$ cat src/rtl/key_debouncer_pkg.sv
// -----------------------------------------------------------------------------
// key_debouncer_pkg
//   Shared definitions for the push-button conditioning front-end: the per-key
//   FSM state encoding and small constant helpers for sizing counters.
//   Also imported by the counter/display benches that decode the key FSM.
// -----------------------------------------------------------------------------
package key_debouncer_pkg;

  localparam int KEY_STATE_W = 2;

  typedef enum logic [KEY_STATE_W-1:0] {
    ST_IDLE      = 2'd0,
    ST_PRESS_CHK = 2'd1,
    ST_HELD      = 2'd2,
    ST_REL_CHK   = 2'd3
  } key_state_e;

  // Bits needed for a counter that runs 0 .. value-1. Never less than one bit,
  // so degenerate parameter values still give a legal vector.
  function automatic int cnt_width(input int value);
    return (value <= 2) ? 1 : $clog2(value);
  endfunction

  function automatic int max_int(input int a, input int b);
    return (a > b) ? a : b;
  endfunction

endpackage

$ cat src/rtl/key_debounce_ch.sv
// -----------------------------------------------------------------------------
// key_debounce_ch
//   One key channel: 2-flop synchroniser, debounce FSM with a stable-time
//   counter, auto-repeat timer and registered single-cycle strobes.
//
//   state      | meaning
//   -----------+------------------------------------------------------------
//   IDLE       | key released and accepted as released
//   PRESS_CHK  | raw shows pressed, waiting DEBOUNCE_CYCLES stable cycles
//   HELD       | press accepted; repeat timer running
//   REL_CHK    | raw shows released, waiting DEBOUNCE_CYCLES stable cycles
//
// Ports
//   clk100_i       in   system clock
//   rst_i          in   asynchronous reset, active-high
//   key_i          in   raw asynchronous key pin
//   key_level_o    out  debounced state, 1 = pressed
//   key_press_o    out  1-cycle strobe on accepted press
//   key_release_o  out  1-cycle strobe on accepted release
//   key_repeat_o   out  1-cycle strobe per auto-repeat tick
// -----------------------------------------------------------------------------
module key_debounce_ch
  import key_debouncer_pkg::*;
#(
  parameter bit ACTIVE_LOW      = 1'b1,
  parameter int DEBOUNCE_CYCLES = 1_000_000,
  parameter int REPEAT_DELAY    = 50_000_000,
  parameter int REPEAT_PERIOD   = 10_000_000
) (
  input  logic clk100_i,
  input  logic rst_i,
  input  logic key_i,
  output logic key_level_o,
  output logic key_press_o,
  output logic key_release_o,
  output logic key_repeat_o
);

  localparam int CNT_W  = cnt_width(DEBOUNCE_CYCLES);
  localparam int RCNT_W = cnt_width(max_int(REPEAT_DELAY, REPEAT_PERIOD));
  localparam bit REP_EN = (REPEAT_DELAY > 0);

  localparam logic [CNT_W-1:0]  DEB_TC = CNT_W'(DEBOUNCE_CYCLES - 1);
  localparam logic [RCNT_W-1:0] DLY_TC = RCNT_W'(REP_EN ? REPEAT_DELAY - 1 : 0);
  localparam logic [RCNT_W-1:0] PER_TC = RCNT_W'(REPEAT_PERIOD - 1);

  logic [1:0]        sync_q;
  logic              raw;
  key_state_e        state_q, state_d;
  logic [CNT_W-1:0]  cnt_q, cnt_d;
  logic [RCNT_W-1:0] rcnt_q, rcnt_d, rcnt_tc;
  logic              armed_q, armed_d;
  logic              rcnt_hit;
  logic              level_d, press_d, release_d, repeat_d;

  assign raw = ACTIVE_LOW ? ~sync_q[1] : sync_q[1];

  // State register, counters and registered outputs. Sync flops reset to the
  // inactive pin level so leaving reset never looks like a press.
  always_ff @(posedge clk100_i or posedge rst_i) begin
    if (rst_i) begin
      sync_q        <= {2{ACTIVE_LOW}};
      state_q       <= ST_IDLE;
      cnt_q         <= '0;
      rcnt_q        <= '0;
      armed_q       <= 1'b0;
      key_level_o   <= 1'b0;
      key_press_o   <= 1'b0;
      key_release_o <= 1'b0;
      key_repeat_o  <= 1'b0;
    end else begin
      sync_q        <= {sync_q[0], key_i};
      state_q       <= state_d;
      cnt_q         <= cnt_d;
      rcnt_q        <= rcnt_d;
      armed_q       <= armed_d;
      key_level_o   <= level_d;
      key_press_o   <= press_d;
      key_release_o <= release_d;
      key_repeat_o  <= repeat_d;
    end
  end

  // Next-state logic. The terminal-count compare precedes the increment, so
  // the debounce counter never exceeds DEBOUNCE_CYCLES-1.
  always_comb begin
    state_d = state_q;
    cnt_d   = cnt_q;
    case (state_q)
      ST_IDLE: begin
        if (raw) begin
          state_d = ST_PRESS_CHK;
          cnt_d   = '0;
        end
      end
      ST_PRESS_CHK: begin
        if (!raw) begin
          state_d = ST_IDLE;
        end else if (cnt_q == DEB_TC) begin
          state_d = ST_HELD;
        end else begin
          cnt_d = cnt_q + CNT_W'(1);
        end
      end
      ST_HELD: begin
        if (!raw) begin
          state_d = ST_REL_CHK;
          cnt_d   = '0;
        end
      end
      ST_REL_CHK: begin
        if (raw) begin
          state_d = ST_HELD;
        end else if (cnt_q == DEB_TC) begin
          state_d = ST_IDLE;
        end else begin
          cnt_d = cnt_q + CNT_W'(1);
        end
      end
      default: state_d = ST_IDLE;
    endcase
  end

  // Repeat timer. armed selects between the initial delay and the period.
  // It only advances in HELD, so a release bounce (REL_CHK and back) pauses
  // it rather than restarting it. Reload on the hit means it never wraps.
  assign rcnt_tc = armed_q ? PER_TC : DLY_TC;

  always_comb begin
    rcnt_d   = rcnt_q;
    armed_d  = armed_q;
    rcnt_hit = 1'b0;
    if (REP_EN) begin
      if ((state_q == ST_PRESS_CHK) && (state_d == ST_HELD)) begin
        rcnt_d  = '0;
        armed_d = 1'b0;
      end else if (state_q == ST_HELD) begin
        if (rcnt_q == rcnt_tc) begin
          rcnt_d   = '0;
          armed_d  = 1'b1;
          rcnt_hit = 1'b1;
        end else begin
          rcnt_d = rcnt_q + RCNT_W'(1);
        end
      end
    end
  end

  // Output decode. Each strobe belongs to a distinct current state, so they
  // are mutually exclusive by construction.
  always_comb begin
    level_d   = (state_d == ST_HELD) || (state_d == ST_REL_CHK);
    press_d   = (state_q == ST_PRESS_CHK) && (state_d == ST_HELD);
    release_d = (state_q == ST_REL_CHK) && (state_d == ST_IDLE);
    repeat_d  = rcnt_hit;
  end

endmodule

$ cat src/rtl/key_debouncer.sv
// -----------------------------------------------------------------------------
// key_debouncer
//   Conditioning front-end for the board push-buttons: N_KEYS independent
//   channels, each producing a clean level and press/release/repeat strobes
//   in the clk100_i domain.
//
// Ports
//   clk100_i       in   1       system clock, 100 MHz
//   rst_i          in   1       asynchronous reset, active-high
//   key_i          in   N_KEYS  raw asynchronous key pins
//   key_level_o    out  N_KEYS  debounced state, 1 = pressed
//   key_press_o    out  N_KEYS  1-cycle strobe on accepted press
//   key_release_o  out  N_KEYS  1-cycle strobe on accepted release
//   key_repeat_o   out  N_KEYS  1-cycle strobe per auto-repeat tick
// -----------------------------------------------------------------------------
module key_debouncer
  import key_debouncer_pkg::*;
#(
  parameter int N_KEYS          = 2,
  parameter bit ACTIVE_LOW      = 1'b1,
  parameter int DEBOUNCE_CYCLES = 1_000_000,
  parameter int REPEAT_DELAY    = 50_000_000,
  parameter int REPEAT_PERIOD   = 10_000_000
) (
  input  logic              clk100_i,
  input  logic              rst_i,
  input  logic [N_KEYS-1:0] key_i,
  output logic [N_KEYS-1:0] key_level_o,
  output logic [N_KEYS-1:0] key_press_o,
  output logic [N_KEYS-1:0] key_release_o,
  output logic [N_KEYS-1:0] key_repeat_o
);

  for (genvar g = 0; g < N_KEYS; g++) begin : g_ch
    key_debounce_ch #(
      .ACTIVE_LOW      (ACTIVE_LOW),
      .DEBOUNCE_CYCLES (DEBOUNCE_CYCLES),
      .REPEAT_DELAY    (REPEAT_DELAY),
      .REPEAT_PERIOD   (REPEAT_PERIOD)
    ) u_ch (
      .clk100_i      (clk100_i),
      .rst_i         (rst_i),
      .key_i         (key_i[g]),
      .key_level_o   (key_level_o[g]),
      .key_press_o   (key_press_o[g]),
      .key_release_o (key_release_o[g]),
      .key_repeat_o  (key_repeat_o[g])
    );
  end

endmodule

$ cat config.mk
export PLATFORM = asap7
export DESIGN_NAME = key_debouncer
export DESIGN_NICKNAME = d
export VERILOG_FILES = /design/src/rtl/key_debouncer_pkg.sv /design/src/rtl/key_debounce_ch.sv /design/src/rtl/key_debouncer.sv
export SDC_FILE = /design/constraint.sdc
export NUM_CORES = 1
export LEC_CHECK = 0
export ABC_AREA = 1
export BUFFER_PORTS_ARGS = -buffer_cell BUFx4_ASAP7_75t_R
export CORE_ASPECT_RATIO = 0.5
export CORE_UTILIZATION = 50
export CORNER = TC
export DETAILED_ROUTE_END_ITERATION = 10
export PLACE_DENSITY_LB_ADDON = 0.2
export SLEW_MARGIN = 30
export SYNTH_ARGS = -nofsm -noshare
export SYNTH_HDL_FRONTEND = slang
export SYNTH_SLANG_ARGS = --single-unit
$ cat constraint.sdc
# times in ps, capacitances in fF
create_clock -name clk100_i -period 1204 [get_ports clk100_i]
set_clock_uncertainty 15 [all_clocks]
set_input_delay 180.6 -clock clk100_i [delete_from_list [all_inputs] [get_ports clk100_i]]
set_output_delay 180.6 -clock clk100_i [all_outputs]
set_load 1 [all_outputs]
### Yosys cells after proc, flatten, opt, wreduce, memory -nomap -nowiden

Cells that the tools add are included.

* register bits: 110
* bits in latches: 0
* bits in writable memories: 0
* bits in read-only memories: 0
* input bits: 4
* output and inout bits: 8
* word-level logic and storage cells: 108
* memories kept: 0

* $add $sub $neg: 4
* multiply operators: 0
* divide/modulo/power cells: 0
* magnitude comparators: 0
* equal/unequal tests: 22
* shift-type cells: 0
* multiplexer cells: 46
* bitwise operators: 0
* reductions and logical operators: 18

Operators by type and width (number)
* two-way mux 26 bit: 8
* two-way mux 20 bit: 10
* one-hot mux 20 bit (4 select lines): 2
* adder 26 x 1 -> 26 bit, second input constant: 2
* equality test 26 bit: 2
* adder 20 x 1 -> 20 bit, second input constant: 2
* equality test 20 bit, second input constant: 2
* two-way mux 2 bit: 12
* equality test 2 bit, second input constant: 8
* one-hot mux 2 bit (4 select lines): 2
* two-way mux 1 bit: 12
* zero test 2 bit: 4
* != test 2 x 1 -> 1 bit, second input constant: 4
* != test 2 bit, second input constant: 4
* AND reduction 4 bit: 2
* nonzero test 2 bit: 4
* equality test 2 x 1 -> 1 bit, second input constant: 2
* logical AND 1 bit: 4
* AND reduction 2 bit: 2
* logical OR 1 bit: 2

### Depth between registers and ports, before layout

Gate-level depths: netlist of the first run.

* depth after elaboration: 8
* mapped depth: 11
* depth with buffers taken out: 10

### Hierarchy

A second synthesis of the first run with hierarchy kept.

* cells, all modules: 921
* area, all modules: 118.958 um^2

By module, submodules not included
* key_debounce_ch (g_ch[0].u_ch): instances 1, cells each 487, area an instance 61.863 um^2, seq. area each 20.470 um^2
* key_debounce_ch (g_ch[1].u_ch): instances 1, cells each 434, area an instance 57.095 um^2, seq. area each 20.470 um^2

### Worst setup path before layout of the first run

No wires, ideal clock.

* path kind: reg2reg
* start: register g_ch[0].u_ch.cnt_q[0]
* end: register g_ch[0].u_ch.cnt_q[6]
* library setup time: 27.7 ps
* arrival: 283.4 ps
* required time: 1161.3 ps
* setup slack: 877.8 ps
* stages on the path, launching flop included: 9
* path buffers: 1
* period minus slack after synthesis: 326.2 ps
* cells stage by stage: DFFASRHQNx1 -> NOR2x2 -> NAND2x2 -> NOR2x1 -> NAND3x1 -> OAI21x1 -> BUFx3 -> OR3x1 -> OAI21x1

* cells in the longest elaborated chain, start to end: 4
* elaborated cells on any way between the ends: 6
* classes of those cells: add/sub (1); eq/ne (1); mux (4)

Ends and longest elaborated chain
* from (decl): line key_debounce_ch.sv:50 `logic [CNT_W-1:0] cnt_q, cnt_d;`
* from (signal assigned): line key_debounce_ch.sv:74 `cnt_q <= cnt_d;`
* adder 20 x 1 -> 20 bit / equality test 20 bit (equally long branches)
* two-way mux 20 bit (*): line key_debounce_ch.sv:99, key_debounce_ch.sv:114
* two-way mux 20 bit, on equally long branches: line key_debounce_ch.sv:112, key_debounce_ch.sv:97
* one-hot mux 20 bit (4 select lines) (*): line key_debounce_ch.sv:89 `case (state_q)`

Mark *: on every way between the ends. The rest lies on a longest branch, timed or not. The select of a mux whose other input is x is not followed.
A chain may end at the register's enable or synchronous reset.

### Final worst setup path of the first run

* start: register g_ch[1].u_ch.state_q[0]
* end: register g_ch[1].u_ch.rcnt_q[14]

* cells in the longest elaborated chain, start to end: 6
* elaborated cells on any way between the ends: 15
* classes of those cells: eq/ne (4); mux (8); reduce/logical (3)

Ends and longest elaborated chain
* from (decl): line key_debounce_ch.sv:49 `key_state_e state_q, state_d;`
* from (signal assigned): line key_debounce_ch.sv:73 `state_q <= state_d;`
* two-way mux 2 bit, on equally long branches: line key_debounce_ch.sv:114, key_debounce_ch.sv:99
* two-way mux 2 bit, on equally long branches: line key_debounce_ch.sv:112, key_debounce_ch.sv:97
* one-hot mux 2 bit (4 select lines): line key_debounce_ch.sv:89
* equality test 2 bit: line key_debounce_ch.sv:134 `if ((state_q == ST_PRESS_CHK) && (state_d == ST_HELD)) begin`
* logical AND 1 bit: line key_debounce_ch.sv:134
* two-way mux 26 bit / nonzero test 2 bit (equally long branches)
* to (signal assigned): line key_debounce_ch.sv:75 `rcnt_q <= rcnt_d;`
* to (decl): line key_debounce_ch.sv:51 `logic [RCNT_W-1:0] rcnt_q, rcnt_d, rcnt_tc;`

Several ways; a longest one is shown, not always the timed one.

==> results_tabular.tex, run 1 <==
\begin{tabular}{lr}
\hline
Metric & Value \\
\hline
\multicolumn{2}{l}{\textbf{Finish}} \\
\quad Fraction of final layout cells with drive strength greater than 1 & 15.3\% \\
\quad Antenna diode instance count & 0 \\
\quad Net total in the final layout & 1,061 \\
\quad Relative area change from synthesis to final layout & 6.35\% \\
\quad Post-Layout Cell Count & 1,142 \\
\multicolumn{2}{l}{\textbf{Die}} \\
\quad Rows & 40 \\
\quad Starting Density & 51.3\% \\
\quad Die height & 13.0 µm \\
\quad Core Region & 238 µm² \\
\quad I/O pin total & 12 \\
\quad X dimension of the die & 24.1 µm \\
\quad Die Footprint & 314 µm² \\
\multicolumn{2}{l}{\textbf{Placement}} \\
\quad Routability-driven placement congestion ratio & 0.561 \\
\quad Cells after DPL & 1,126 \\
\quad HPWL after detailed placement & 1580 µm \\
\quad Count of input and output buffers & 11 \\
\multicolumn{2}{l}{\textbf{STA}} \\
\quad Total negative slack for setup checks & 0 ps \\
\quad Achievable clock frequency & 1.99 GHz \\
\quad Slew at the pin closest to its max-slew limit & 201 ps \\
\quad Final Cycle Share & 41.8\% \\
\quad Final critical-path required period & 503 ps \\
\quad Number of endpoints with negative hold slack in the final report & 0 \\
\quad Final number of setup-violating endpoints & 0 \\
\quad RSZ-0062 raised after global routing & no \\
\quad Relative max-transition margin & 37.2\% \\
\quad Total count of max-transition violations in the final report & 0 \\
\multicolumn{2}{l}{\textbf{Yosys}} \\
\quad Count of unique library cells instantiated by Yosys & 37 \\
\quad Share of async-settable or async-resettable flops after synthesis & 100\% \\
\quad Flip-flop and latch count after synthesis & 108 \\
\quad Mean instance size in the synthesized netlist & 0.127 µm² \\
\quad Main flop type after synthesis & DFFASRHQNx1 \\
\quad Synthesized area & 122 µm² \\
\quad Gate count after technology mapping & 960 \\
\quad Leading area contributor after synthesis & DFFASRHQNx1 \\
\quad Fraction of the yosys area taken by sequential cells & 33.6\% \\
\quad Biggest area contributors in the synthesized netlist & DFFASRHQNx1 (34\%), NOR2x1 (10\%), NAND2x1 (9.4\%) \\
\quad Yosys top cell area share & 33.6\% \\
\quad Top cell types by occurrence after synthesis & NOR2x1 (145), NAND2x1 (131), INVx1 (119) \\
\quad Top-count cell post-synth & NOR2x1 \\
\quad Number of warnings reported in the yosys synthesis log & 1 \\
\multicolumn{2}{l}{\textbf{Setup path}} \\
\quad Data arrival time of the critical path & 528 ps \\
\quad Setup crit end kind & flip-flop \\
\quad CP cell instances & INVx2 > AND3x1 > NAND3x1 > OAI21x1 > INVx3 > OA21x2 > NOR3x1 \\
\quad Delay-heaviest family, CP & buffers and inverters \\
\quad Setup crit start kind & flip-flop \\
\quad Worst-path maximum fanout & 20 \\
\quad CP max-delay cell & DFFASRHQNx1 \\
\quad Worst path bufs/invs & 2 \\
\quad Data required time at the worst endpoint & 1228 ps \\
\quad CP max stage delay & 110 ps \\
\quad Worst Path Class, Setup & reg2reg \\
\multicolumn{2}{l}{\textbf{Detailed routing}} \\
\quad WL M2 & 895 µm \\
\quad M3 wirelength from detailed routing & 1070 µm \\
\quad Residual DRC & 0 \\
\quad Vias after detailed routing & 7,993 \\
\quad Iteration-0 DRC count of the detailed router & 196 \\
\quad Number of nets still failing antenna checks after routing & 0 \\
\quad Routed wirelength normalized by instance count & 1.86 µm \\
\quad Wire length on M4 & 129 µm \\
\quad Highest metal layer with signal wires & M5 \\
\quad Total iterations of the first detailed-routing run & 4 \\
\quad Average via count per standard cell & 7.00 \\
\quad Routed WL & 2120 µm \\
\multicolumn{2}{l}{\textbf{Power and ir drop}} \\
\quad Cell-internal power & 0.0000971 W \\
\quad Sequential share of power & 42.1\% \\
\quad Reported leakage power & 98.0 nW \\
\quad VDD IR-drop max & 806 µV \\
\quad Combinational group share of total power & 9.3\% \\
\quad Power density relative to cell area & 1170 nW/µm² \\
\quad Net Switching & 0.0000540 W \\
\quad Switch share & 35.7\% \\
\quad Clk pwr share & 48.6\% \\
\multicolumn{2}{l}{\textbf{Flow run}} \\
\quad Reported max-cap violation count & 0 \\
\multicolumn{2}{l}{\textbf{Clock network}} \\
\quad Insertion delay to the later sink of the worst-skew pair & 59 ps \\
\quad Clock tree from TritonCTS & done \\
\quad Gates resized, CTS repair & 0 \\
\quad Hold\_buf cts & 0 \\
\quad Clock buffer depth & 2 \\
\quad Number of post-CTS setup repair buffers & 0 \\
\quad Clock transition time at the flip-flop clock pins of the worst setup and hold paths & 21 ps \\
\quad Sink count of the clock tree & 108 \\
\quad H-tree level count & 3 \\
\quad Library cell used as clock root buffer & BUFx8 \\
\quad Cts bufs inserted & 9 \\
\multicolumn{2}{l}{\textbf{Status}} \\
\quad Outcome & completed \\
\multicolumn{2}{l}{\textbf{Global routing}} \\
\quad Total track usage & 8.57\% \\
\quad Maximum number of pins on one net before global-route repair & 109 \\
\quad Global-route wire length before repair & 3500 µm \\
\quad Overflow left after global routing & 0 \\
\quad Via count of the first global-routing pass & 7,347 \\
\multicolumn{2}{l}{\textbf{Worst hold path}} \\
\quad Worst hold-check path type & reg2reg \\
\hline
\end{tabular}
-- metal layers --
layer	up-vias	global-route usage, %
M7	-	0
M6	0	0
M5	0	1.83
M4	24	1.92
M3	292	17.7
M2	4540	20.2
M1	3137	-
-- placed cells by master, fill, tap and decap left out, types with 6 or more instances in the layout --
| cell type | netlist | layout |
|---|---|---|
| NOR2x1 | 145 | 145 |
| NAND2x1 | 131 | 131 |
| INVx1 | 119 | 118 |
| DFFASRHQNx1 | 108 | 108 |
| TIEHIx1 | 1 | 108 |
| OAI21x1 | 66 | 66 |
| AND3x1 | 55 | 55 |
| AND2x2 | 50 | 50 |
| AO21x1 | 48 | 48 |
| NAND3x1 | 39 | 39 |
| AOI21x1 | 32 | 32 |
| XOR2x2 | 27 | 27 |
| NOR3x1 | 18 | 18 |
| OA21x2 | 16 | 16 |
| OR3x1 | 13 | 13 |
| AND4x1 | 13 | 13 |
| NOR2x2 | 13 | 13 |
| BUFx4 | 0 | 11 |
| BUFx8 | 0 | 10 |
| INVx2 | 6 | 6 |
-- path summary, 6_finish.rpt --
check                                         from  cells past startpoint  slack, ps                      end
max in group asynchronous                    rst_i                      3        911   g_ch[1].u_ch.sync_q[0]
setup reg to reg           g_ch[1].u_ch.state_q[0]                      7        701  g_ch[1].u_ch.rcnt_q[14]
min in group asynchronous                    rst_i                      3        157  g_ch[0].u_ch.rcnt_q[12]
hold reg to reg             g_ch[0].u_ch.sync_q[0]                      1         31   g_ch[0].u_ch.sync_q[1]
setup / recovery           g_ch[1].u_ch.state_q[0]                      7        701  g_ch[1].u_ch.rcnt_q[14]
hold / removal              g_ch[0].u_ch.sync_q[0]                      1         31   g_ch[0].u_ch.sync_q[1]
-- cells by family after synthesis --
family          count (synthesis)  synth area share [%]
compound gates                164                  14.4
xor+xnor                       28                  3.68
buf+inv                       163                  7.64
flops                         108                  33.6
other cells                     1                0.0359
simple gates                  496                  40.7
-- per-stage QoR --
| stage | instance area (µm²) | hold slack [ps] | setup slack (ps) | total power, W | utilization, % |
|---|---|---|---|---|---|
| floorplan | 127 | 31.6 | 592 | 0.0000785 | - |
| global placement | 127 | 32.1 | 707 | 0.0000793 | 53.3 |
| detailed placement | 127 | 32.5 | 702 | 0.0000796 | 53.4 |
| CTS | 130 | 32.1 | 703 | 0.000153 | 54.5 |
| global route | 130 | 33.6 | 685 | 0.000157 | 54.5 |
| finish | 130 | 31.4 | 701 | 0.000151 | 54.5 |
-- state kept, by name, summed over array words and instances, names as in the netlist --
| name | cells |
|---|---|
| g_ch.u_ch.sync_q | 4 |
| g_ch.u_ch.state_q | 2 |
| g_ch.u_ch.armed_q | 2 |
| g_ch.u_ch.cnt_q | 40 |
| g_ch.u_ch.key_release_o | 2 |
| g_ch.u_ch.key_repeat_o | 2 |
| g_ch.u_ch.key_press_o | 2 |
| g_ch.u_ch.rcnt_q | 52 |
| g_ch.u_ch.key_level_o | 2 |
-- power by group through the flow --
stage	registers [W]	logic [W]	clock network [W]
floorplan	0.0000651	0.0000134	0
global placement	0.0000655	0.0000138	0
detailed placement	0.0000656	0.0000139	0
CTS	0.0000637	0.0000140	0.0000757
global route	0.0000638	0.0000149	0.0000785
finish	0.0000637	0.0000140	0.0000735
-- layout make-up --
| type | instances | area (µm²) |
|---|---|---|
| clock buffer | 10 | 1.75 |
| clock inverter | 6 | 0.889 |
| fill | 1255 | 108 |
| inverter | 128 | 5.85 |
| multi-input combinational | 688 | 71.7 |
| sequential | 108 | 40.9 |
| tap | 80 | 2.33 |
| tie | 108 | 4.72 |
| timing repair buffer | 14 | 1.56 |
No activity file was read; power rests on OpenSTA's default activity.
==> run 2, diff against run 1 <==
Clock period 1204 ps to 410 ps, I/O delays scaled along.
==> run 2 against run 1 <==
Global-route usage grew 0.31 points. Final cell count grew 1.1%. Die area is the same. Critical path type unchanged. Critical endpoint is now g_ch[0].u_ch.rcnt_q[9]. First-iteration DRC count shrank 12%. Combinational power grew to 3.1 times the previous value.
==> results_tabular.tex, run 2 (same netlist as run 1, synthesis figures left out) <==
\begin{tabular}{lr}
\hline
Metric & Value \\
\hline
\multicolumn{2}{l}{\textbf{Finish}} \\
\quad Register with the highest flop count & g\_ch.u\_ch.rcnt\_q \\
\quad Post-layout utilization of the core & 54.9\% \\
\quad Net total in the final layout & 1,075 \\
\quad Largest register FFs & 52 \\
\quad Commonest non-fill, non-tap cells in the layout & NOR2x1 (145), NAND2x1 (131), INVx1 (118) \\
\quad Relative area change from synthesis to final layout & 7.15\% \\
\quad Top flop regs & g\_ch.u\_ch.rcnt\_q x52, g\_ch.u\_ch.cnt\_q x40, g\_ch.u\_ch.sync\_q x4 \\
\quad Antenna diode instance count & 0 \\
\quad Post-Layout Cell Count & 1,155 \\
\quad Post-layout instance area & 131 µm² \\
\quad Most frequent standard cell in the layout excluding fill and tap cells & NOR2x1 \\
\quad Fraction of final layout cells with drive strength greater than 1 & 16.3\% \\
\multicolumn{2}{l}{\textbf{Die}} \\
\quad Die Footprint & 314 µm² \\
\quad Starting Density & 51.3\% \\
\quad I/O pin total & 12 \\
\quad X dimension of the die & 24.1 µm \\
\quad Die height & 13.0 µm \\
\quad Rows & 40 \\
\quad Core Region & 238 µm² \\
\multicolumn{2}{l}{\textbf{Detailed routing}} \\
\quad WL M2 & 883 µm \\
\quad Routed WL & 2160 µm \\
\quad Number of nets still failing antenna checks after routing & 0 \\
\quad Vias after detailed routing & 7,966 \\
\quad Routed wirelength normalized by instance count & 1.87 µm \\
\quad Iteration-0 DRC count of the detailed router & 172 \\
\quad Average via count per standard cell & 6.90 \\
\quad Residual DRC & 0 \\
\quad M3 wirelength from detailed routing & 1130 µm \\
\quad Total iterations of the first detailed-routing run & 4 \\
\quad Wire length on M4 & 125 µm \\
\multicolumn{2}{l}{\textbf{Clock network}} \\
\quad Clock transition time at the flip-flop clock pins of the worst setup and hold paths & 21 ps \\
\quad Clock tree from TritonCTS & done \\
\quad Cts bufs inserted & 9 \\
\quad Gates resized, CTS repair & 0 \\
\quad Sink count of the clock tree & 108 \\
\quad Insertion delay to the later sink of the worst-skew pair & 59 ps \\
\quad Clock buffer depth & 2 \\
\quad H-tree level count & 3 \\
\quad Library cell used as clock root buffer & BUFx8 \\
\multicolumn{2}{l}{\textbf{STA}} \\
\quad Number of endpoints with negative hold slack in the final report & 0 \\
\quad Final critical-path required period & 362 ps \\
\quad Slew at the pin closest to its max-slew limit & 205 ps \\
\quad Total count of max-transition violations in the final report & 0 \\
\quad Final number of setup-violating endpoints & 0 \\
\quad Relative max-transition margin & 35.9\% \\
\quad Total negative slack for setup checks & 0 ps \\
\quad Achievable clock frequency & 2.76 GHz \\
\quad RSZ-0062 raised after global routing & no \\
\quad Final Cycle Share & 88.3\% \\
\multicolumn{2}{l}{\textbf{Setup path}} \\
\quad Worst R2R Start & g\_ch[0].u\_ch.state\_q[0] \\
\quad Setup crit start kind & flip-flop \\
\quad CP endpoint & g\_ch[0].u\_ch.rcnt\_q[9] \\
\quad Worst path bufs/invs & 3 \\
\quad Worst r2r dst & g\_ch[0].u\_ch.rcnt\_q[9] \\
\quad Setup crit end kind & flip-flop \\
\quad Worst-path maximum fanout & 13 \\
\quad Cell depth of the worst flop-to-flop path & 9 \\
\quad CP cell instances & INVx5 > NOR2x1 > INVx1 > OAI21x1 > BUFx3 > NAND2x1 > NOR2x1 > NOR2x1 > NOR2x1 \\
\quad Worst Path Class, Setup & reg2reg \\
\quad Worst setup path startpoint & g\_ch[0].u\_ch.state\_q[0] \\
\quad CP dominant cell by count & NOR2x1 \\
\quad Data arrival time of the critical path & 399 ps \\
\quad Setup slack on the worst flop-to-flop path & 48 ps \\
\quad Stages on the worst setup path & 9 \\
\quad Delay-heaviest family, CP & simple AND/OR/NAND/NOR gates \\
\quad Data required time at the worst endpoint & 447 ps \\
\quad CP max-delay cell & DFFASRHQNx1 \\
\quad CP max stage delay & 91 ps \\
\multicolumn{2}{l}{\textbf{Power and ir drop}} \\
\quad Overall power & 0.000447 W \\
\quad Reported leakage power & 99.3 nW \\
\quad VDD IR-drop max & 2760 µV \\
\quad Power density relative to cell area & 3420 nW/µm² \\
\multicolumn{2}{l}{\textbf{Placement}} \\
\quad Cells after DPL & 1,138 \\
\quad Routability-driven placement congestion ratio & 0.567 \\
\quad HPWL after detailed placement & 1660 µm \\
\quad Count of input and output buffers & 11 \\
\quad Placed cell areas & 128 µm² \\
\multicolumn{2}{l}{\textbf{Global routing}} \\
\quad Overflow left after global routing & 0 \\
\quad Total track usage & 8.88\% \\
\quad Top Usage Layer GRT & M2 \\
\quad Global-route wire length before repair & 3620 µm \\
\quad Global-route track usage on M3 & 19.1\% \\
\quad M4 Use GR & 2.35\% \\
\quad Maximum number of pins on one net before global-route repair & 50 \\
\quad M2 routing resource usage after global routing & 20.1\% \\
\quad Via count of the first global-routing pass & 7,495 \\
\multicolumn{2}{l}{\textbf{Worst hold path}} \\
\quad Worst hold path depth & 2 \\
\quad Worst hold-check path type & in2reg \\
\multicolumn{2}{l}{\textbf{Status}} \\
\quad Outcome & completed \\
\multicolumn{2}{l}{\textbf{Flow run}} \\
\quad Reported max-cap violation count & 0 \\
\hline
\end{tabular}
==> run 2: cell type report <==
class                   instances  area (µm²)
clock inverters                 3       0.539
multi-input cells             688        71.7
tie cells                     108        4.72
inverters                     128        5.85
clock buffers                  12        2.06
fillers                      1308         107
flip-flops and latches        108        40.9
well taps                      80        2.33
repair buffers                 28        2.58
==> run 2: how the worst min path moves through the flow <==
stage,to,startpoint,slack [ps]
final,g_ch[1].u_ch.sync_q[0],key_i[1],11
after global routing,g_ch[1].u_ch.sync_q[0],key_i[1],6
after CTS,g_ch[1].u_ch.sync_q[0],key_i[1],9
after detailed placement,g_ch[1].u_ch.sync_q[1],g_ch[1].u_ch.sync_q[0],32
after global placement,g_ch[1].u_ch.sync_q[1],g_ch[1].u_ch.sync_q[0],32
after floorplan,g_ch[0].u_ch.sync_q[1],g_ch[0].u_ch.sync_q[0],32
==> run 2: worst register-to-register path, delay by kind of cell, from the launching register on <==
family                 cells  stage delay [ps]
AND/OR/NAND/NOR            5              130
buffers and inverters      3              101
flip-flops                 1               91
AO/OA/AOI/OAI              1               19
==> run 2: through the flow <==
stage          setup slack, ps  hold slack, ps
6_report                  48.2            11.4
5_1_grt                   34.2            6.16
4_1_cts                   52.6            8.57
3_5_place_dp              49.5            32.0
3_3_place_gp              56.6            32.3
2_1_floorplan             83.8            31.6
==> run 2: report_power, final <==
part           leakage, nW  switching [W]  internal [W]
clock network         3.25       0.000114      0.000103
registers             15.5     0.00000604      0.000181
logic                 80.5      0.0000310     0.0000124
==> run 2: repair_timing <==
| action | in CTS | in global routing |
|---|---|---|
| hold endpoints to repair | 2 | 0 |
| hold buffers | 2 | 0 |
| setup buffers | 0 | 0 |
==> run 2: metal layers <==
metal | vias to the layer above | share of wire, %
M1 | 3164 | -
M2 | 4543 | 41
M3 | 240 | 52
M4 | 19 | 5.8
M5 | 0 | 0.97
M6 | 0 | 0
M7 | - | 0
==> run 3, diff against run 2 <==
Clock period 410 ps to 435 ps, I/O delays scaled along.
==> run 3 against run 2 <==
Cell area barely moved. Register-to-register slack improved by 8 ps. Sequential share of layout area barely moved. Via count rose by 0.53%. Routed wire length rose by 1.0%. Critical path type unchanged. Sequential power fell by 6%. Final cell count barely moved. Utilization barely moved. Global-route usage barely moved. Non-clock buffer count fell by 2. Total power fell by 6.6%.
==> results_tabular.tex, run 3 (same netlist as run 1, synthesis figures left out) <==
\begin{tabular}{lr}
\hline
Metric & Value \\
\hline
\multicolumn{2}{l}{\textbf{Finish}} \\
\quad Multi-input gate area in the final layout & 71.7 µm² \\
\quad Post-layout utilization of the core & 55.0\% \\
\quad Most frequent standard cell in the layout excluding fill and tap cells & NOR2x1 \\
\quad Relative area change from synthesis to final layout & 7.24\% \\
\quad Top flop regs & g\_ch.u\_ch.rcnt\_q x52, g\_ch.u\_ch.cnt\_q x40, g\_ch.u\_ch.sync\_q x4 \\
\quad Layout filler cell count & 1,240 \\
\quad Commonest non-fill, non-tap cells in the layout & NOR2x1 (145), NAND2x1 (131), INVx1 (118) \\
\quad Register with the highest flop count & g\_ch.u\_ch.rcnt\_q \\
\quad Antenna diode instance count & 0 \\
\quad Largest register FFs & 52 \\
\quad Net total in the final layout & 1,073 \\
\quad Fraction of final layout cells with drive strength greater than 1 & 16.2\% \\
\quad Post-Layout Cell Count & 1,154 \\
\quad Reg area & 40.9 µm² \\
\multicolumn{2}{l}{\textbf{Detailed routing}} \\
\quad Vias after detailed routing & 8,008 \\
\quad Average via count per standard cell & 6.94 \\
\quad Iteration-0 DRC count of the detailed router & 149 \\
\quad Number of nets still failing antenna checks after routing & 0 \\
\quad Routed WL & 2180 µm \\
\quad Total iterations of the first detailed-routing run & 3 \\
\quad Routed wirelength normalized by instance count & 1.89 µm \\
\quad Residual DRC & 0 \\
\multicolumn{2}{l}{\textbf{Clock network}} \\
\quad Clock tree from TritonCTS & done \\
\quad Clock buffer depth & 2 \\
\quad Gates resized, CTS repair & 0 \\
\quad Sink count of the clock tree & 108 \\
\quad Insertion delay to the later sink of the worst-skew pair & 60 ps \\
\quad Library cell used as clock root buffer & BUFx8 \\
\quad H-tree level count & 3 \\
\quad Number of post-CTS setup repair buffers & 0 \\
\quad Clock transition time at the flip-flop clock pins of the worst setup and hold paths & 22 ps \\
\quad Cts bufs inserted & 9 \\
\multicolumn{2}{l}{\textbf{Setup path}} \\
\quad Setup crit start kind & flip-flop \\
\quad Data required time at the worst endpoint & 462 ps \\
\quad Worst r2r dst & g\_ch[0].u\_ch.cnt\_q[5] \\
\quad CP max-delay cell & DFFASRHQNx1 \\
\quad Worst Path Class, Setup & reg2reg \\
\quad Worst-path maximum fanout & 13 \\
\quad CP dominant cell by count & NOR2x1 \\
\quad Worst R2R Start & g\_ch[0].u\_ch.state\_q[0] \\
\quad Data arrival time of the critical path & 406 ps \\
\quad Setup slack on the worst flop-to-flop path & 56 ps \\
\quad CP cell instances & INVx5 > NAND2x2 > NOR2x2 > INVx1 > OAI21x1 > NOR2x1 > AO21x1 > NOR2x1 \\
\quad CP max stage delay & 91 ps \\
\quad Setup crit end kind & flip-flop \\
\quad Cell depth of the worst flop-to-flop path & 8 \\
\multicolumn{2}{l}{\textbf{Global routing}} \\
\quad Total track usage & 8.86\% \\
\quad Global-route wire length before repair & 3590 µm \\
\quad Maximum number of pins on one net before global-route repair & 36 \\
\quad Overflow left after global routing & 0 \\
\quad Via count of the first global-routing pass & 7,474 \\
\multicolumn{2}{l}{\textbf{STA}} \\
\quad Final critical-path required period & 379 ps \\
\quad Total count of max-transition violations in the final report & 0 \\
\quad Slew at the pin closest to its max-slew limit & 133 ps \\
\quad Final number of setup-violating endpoints & 0 \\
\quad RSZ-0062 raised after global routing & no \\
\quad Relative max-transition margin & 58.4\% \\
\quad Final Cycle Share & 87.1\% \\
\quad Achievable clock frequency & 2.64 GHz \\
\quad Smallest hold slack & 7.54 ps \\
\quad Total negative slack for setup checks & 0 ps \\
\quad Number of endpoints with negative hold slack in the final report & 0 \\
\multicolumn{2}{l}{\textbf{Power and ir drop}} \\
\quad Reported leakage power & 99.2 nW \\
\quad Switch share & 35.2\% \\
\quad Overall power & 0.000417 W \\
\quad Power density relative to cell area & 3190 nW/µm² \\
\quad VDD IR-drop max & 2550 µV \\
\quad Clk pwr share & 48.1\% \\
\quad Net Switching & 0.000147 W \\
\quad Cell-internal power & 0.000270 W \\
\quad Combinational group share of total power & 9.7\% \\
\quad Sequential share of power & 42.2\% \\
\multicolumn{2}{l}{\textbf{Die}} \\
\quad X dimension of the die & 24.1 µm \\
\quad Die height & 13.0 µm \\
\quad Die Footprint & 314 µm² \\
\quad I/O pin total & 12 \\
\quad Starting Density & 51.3\% \\
\quad Rows & 40 \\
\quad Core Region & 238 µm² \\
\multicolumn{2}{l}{\textbf{Worst hold path}} \\
\quad Worst hold-check path type & in2async \\
\multicolumn{2}{l}{\textbf{Placement}} \\
\quad HPWL after detailed placement & 1670 µm \\
\quad Routability-driven placement congestion ratio & 0.550 \\
\quad Count of input and output buffers & 11 \\
\quad Cells after DPL & 1,136 \\
\multicolumn{2}{l}{\textbf{Status}} \\
\quad Outcome & completed \\
\multicolumn{2}{l}{\textbf{Flow run}} \\
\quad Reported max-cap violation count & 0 \\
\hline
\end{tabular}
run 3: changes by cell type in the layout (fill, tap and decap cells not counted), sizes merged:
cell / before / now
CKINVDC: 1 / 2
INV: 130 / 131
BUF: 40 / 37
run 3: worst max path at each step:
stage | from | endpoint | cells after the start
global placement | g_ch[0].u_ch.state_q[0] | g_ch[0].u_ch.cnt_q[4] | 8
global route | g_ch[0].u_ch.state_q[0] | g_ch[0].u_ch.cnt_q[5] | 8
CTS | g_ch[0].u_ch.state_q[0] | g_ch[0].u_ch.cnt_q[5] | 8
finish | g_ch[0].u_ch.state_q[0] | g_ch[0].u_ch.cnt_q[5] | 8
floorplan | g_ch[0].u_ch.cnt_q[0] | g_ch[0].u_ch.cnt_q[6] | 8
detailed placement | g_ch[0].u_ch.state_q[0] | g_ch[0].u_ch.cnt_q[5] | 8
run 3: power by group through the flow:
stage               Sequential (W)  Clock, W  Combinational [W]
global route              0.000176  0.000214          0.0000432
floorplan                 0.000180         0          0.0000370
global placement          0.000181         0          0.0000399
detailed placement        0.000181         0          0.0000402
CTS                       0.000176  0.000204          0.0000406
finish                    0.000176  0.000201          0.0000406
run 3: cell type report:
cell class / instances / share of cell area (%)
clock buffers: 11 / 1.39
clock inverters: 5 / 0.724
inverters: 128 / 4.47
multi-input cells: 688 / 54.8
flip-flops and latches: 108 / 31.3
well taps: 80 / 1.78
tie cells: 108 / 3.61
repair buffers: 26 / 1.93
run 3: per-stage QoR:
| step | worst slack [ps] | cell area, µm² |
|---|---|---|
| after floorplan | 109 | 127 |
| after CTS | 58.0 | 131 |
| after detailed placement | 61.0 | 128 |
| after global routing | 41.3 | 131 |
| after global placement | 68.5 | 128 |
| final | 56.1 | 131 |
run 3: routing by layer:
layer / vias up / routed length, µm / GRT usage [%]
M7: - / 0 / 0
M6: 0 / 0 / 0
M5: 0 / 23 / 1.64
M4: 23 / 130 / 2.13
M3: 283 / 1140 / 19.1
M2: 4541 / 888 / 20.1
M1: 3161 / - / -
run 3: worst max-delay path, delay by kind of cell (launching register included):
kind | cells | cell delay (ps)
simple gates | 4 | 105
flops | 1 | 91
buf+inv | 2 | 45
compound gates | 2 | 100
run 3: timing repair:
item	4_1_cts	5_1_grt
hold endpoints to repair	2	0
hold buffers	2	0
setup endpoints to repair	0	0
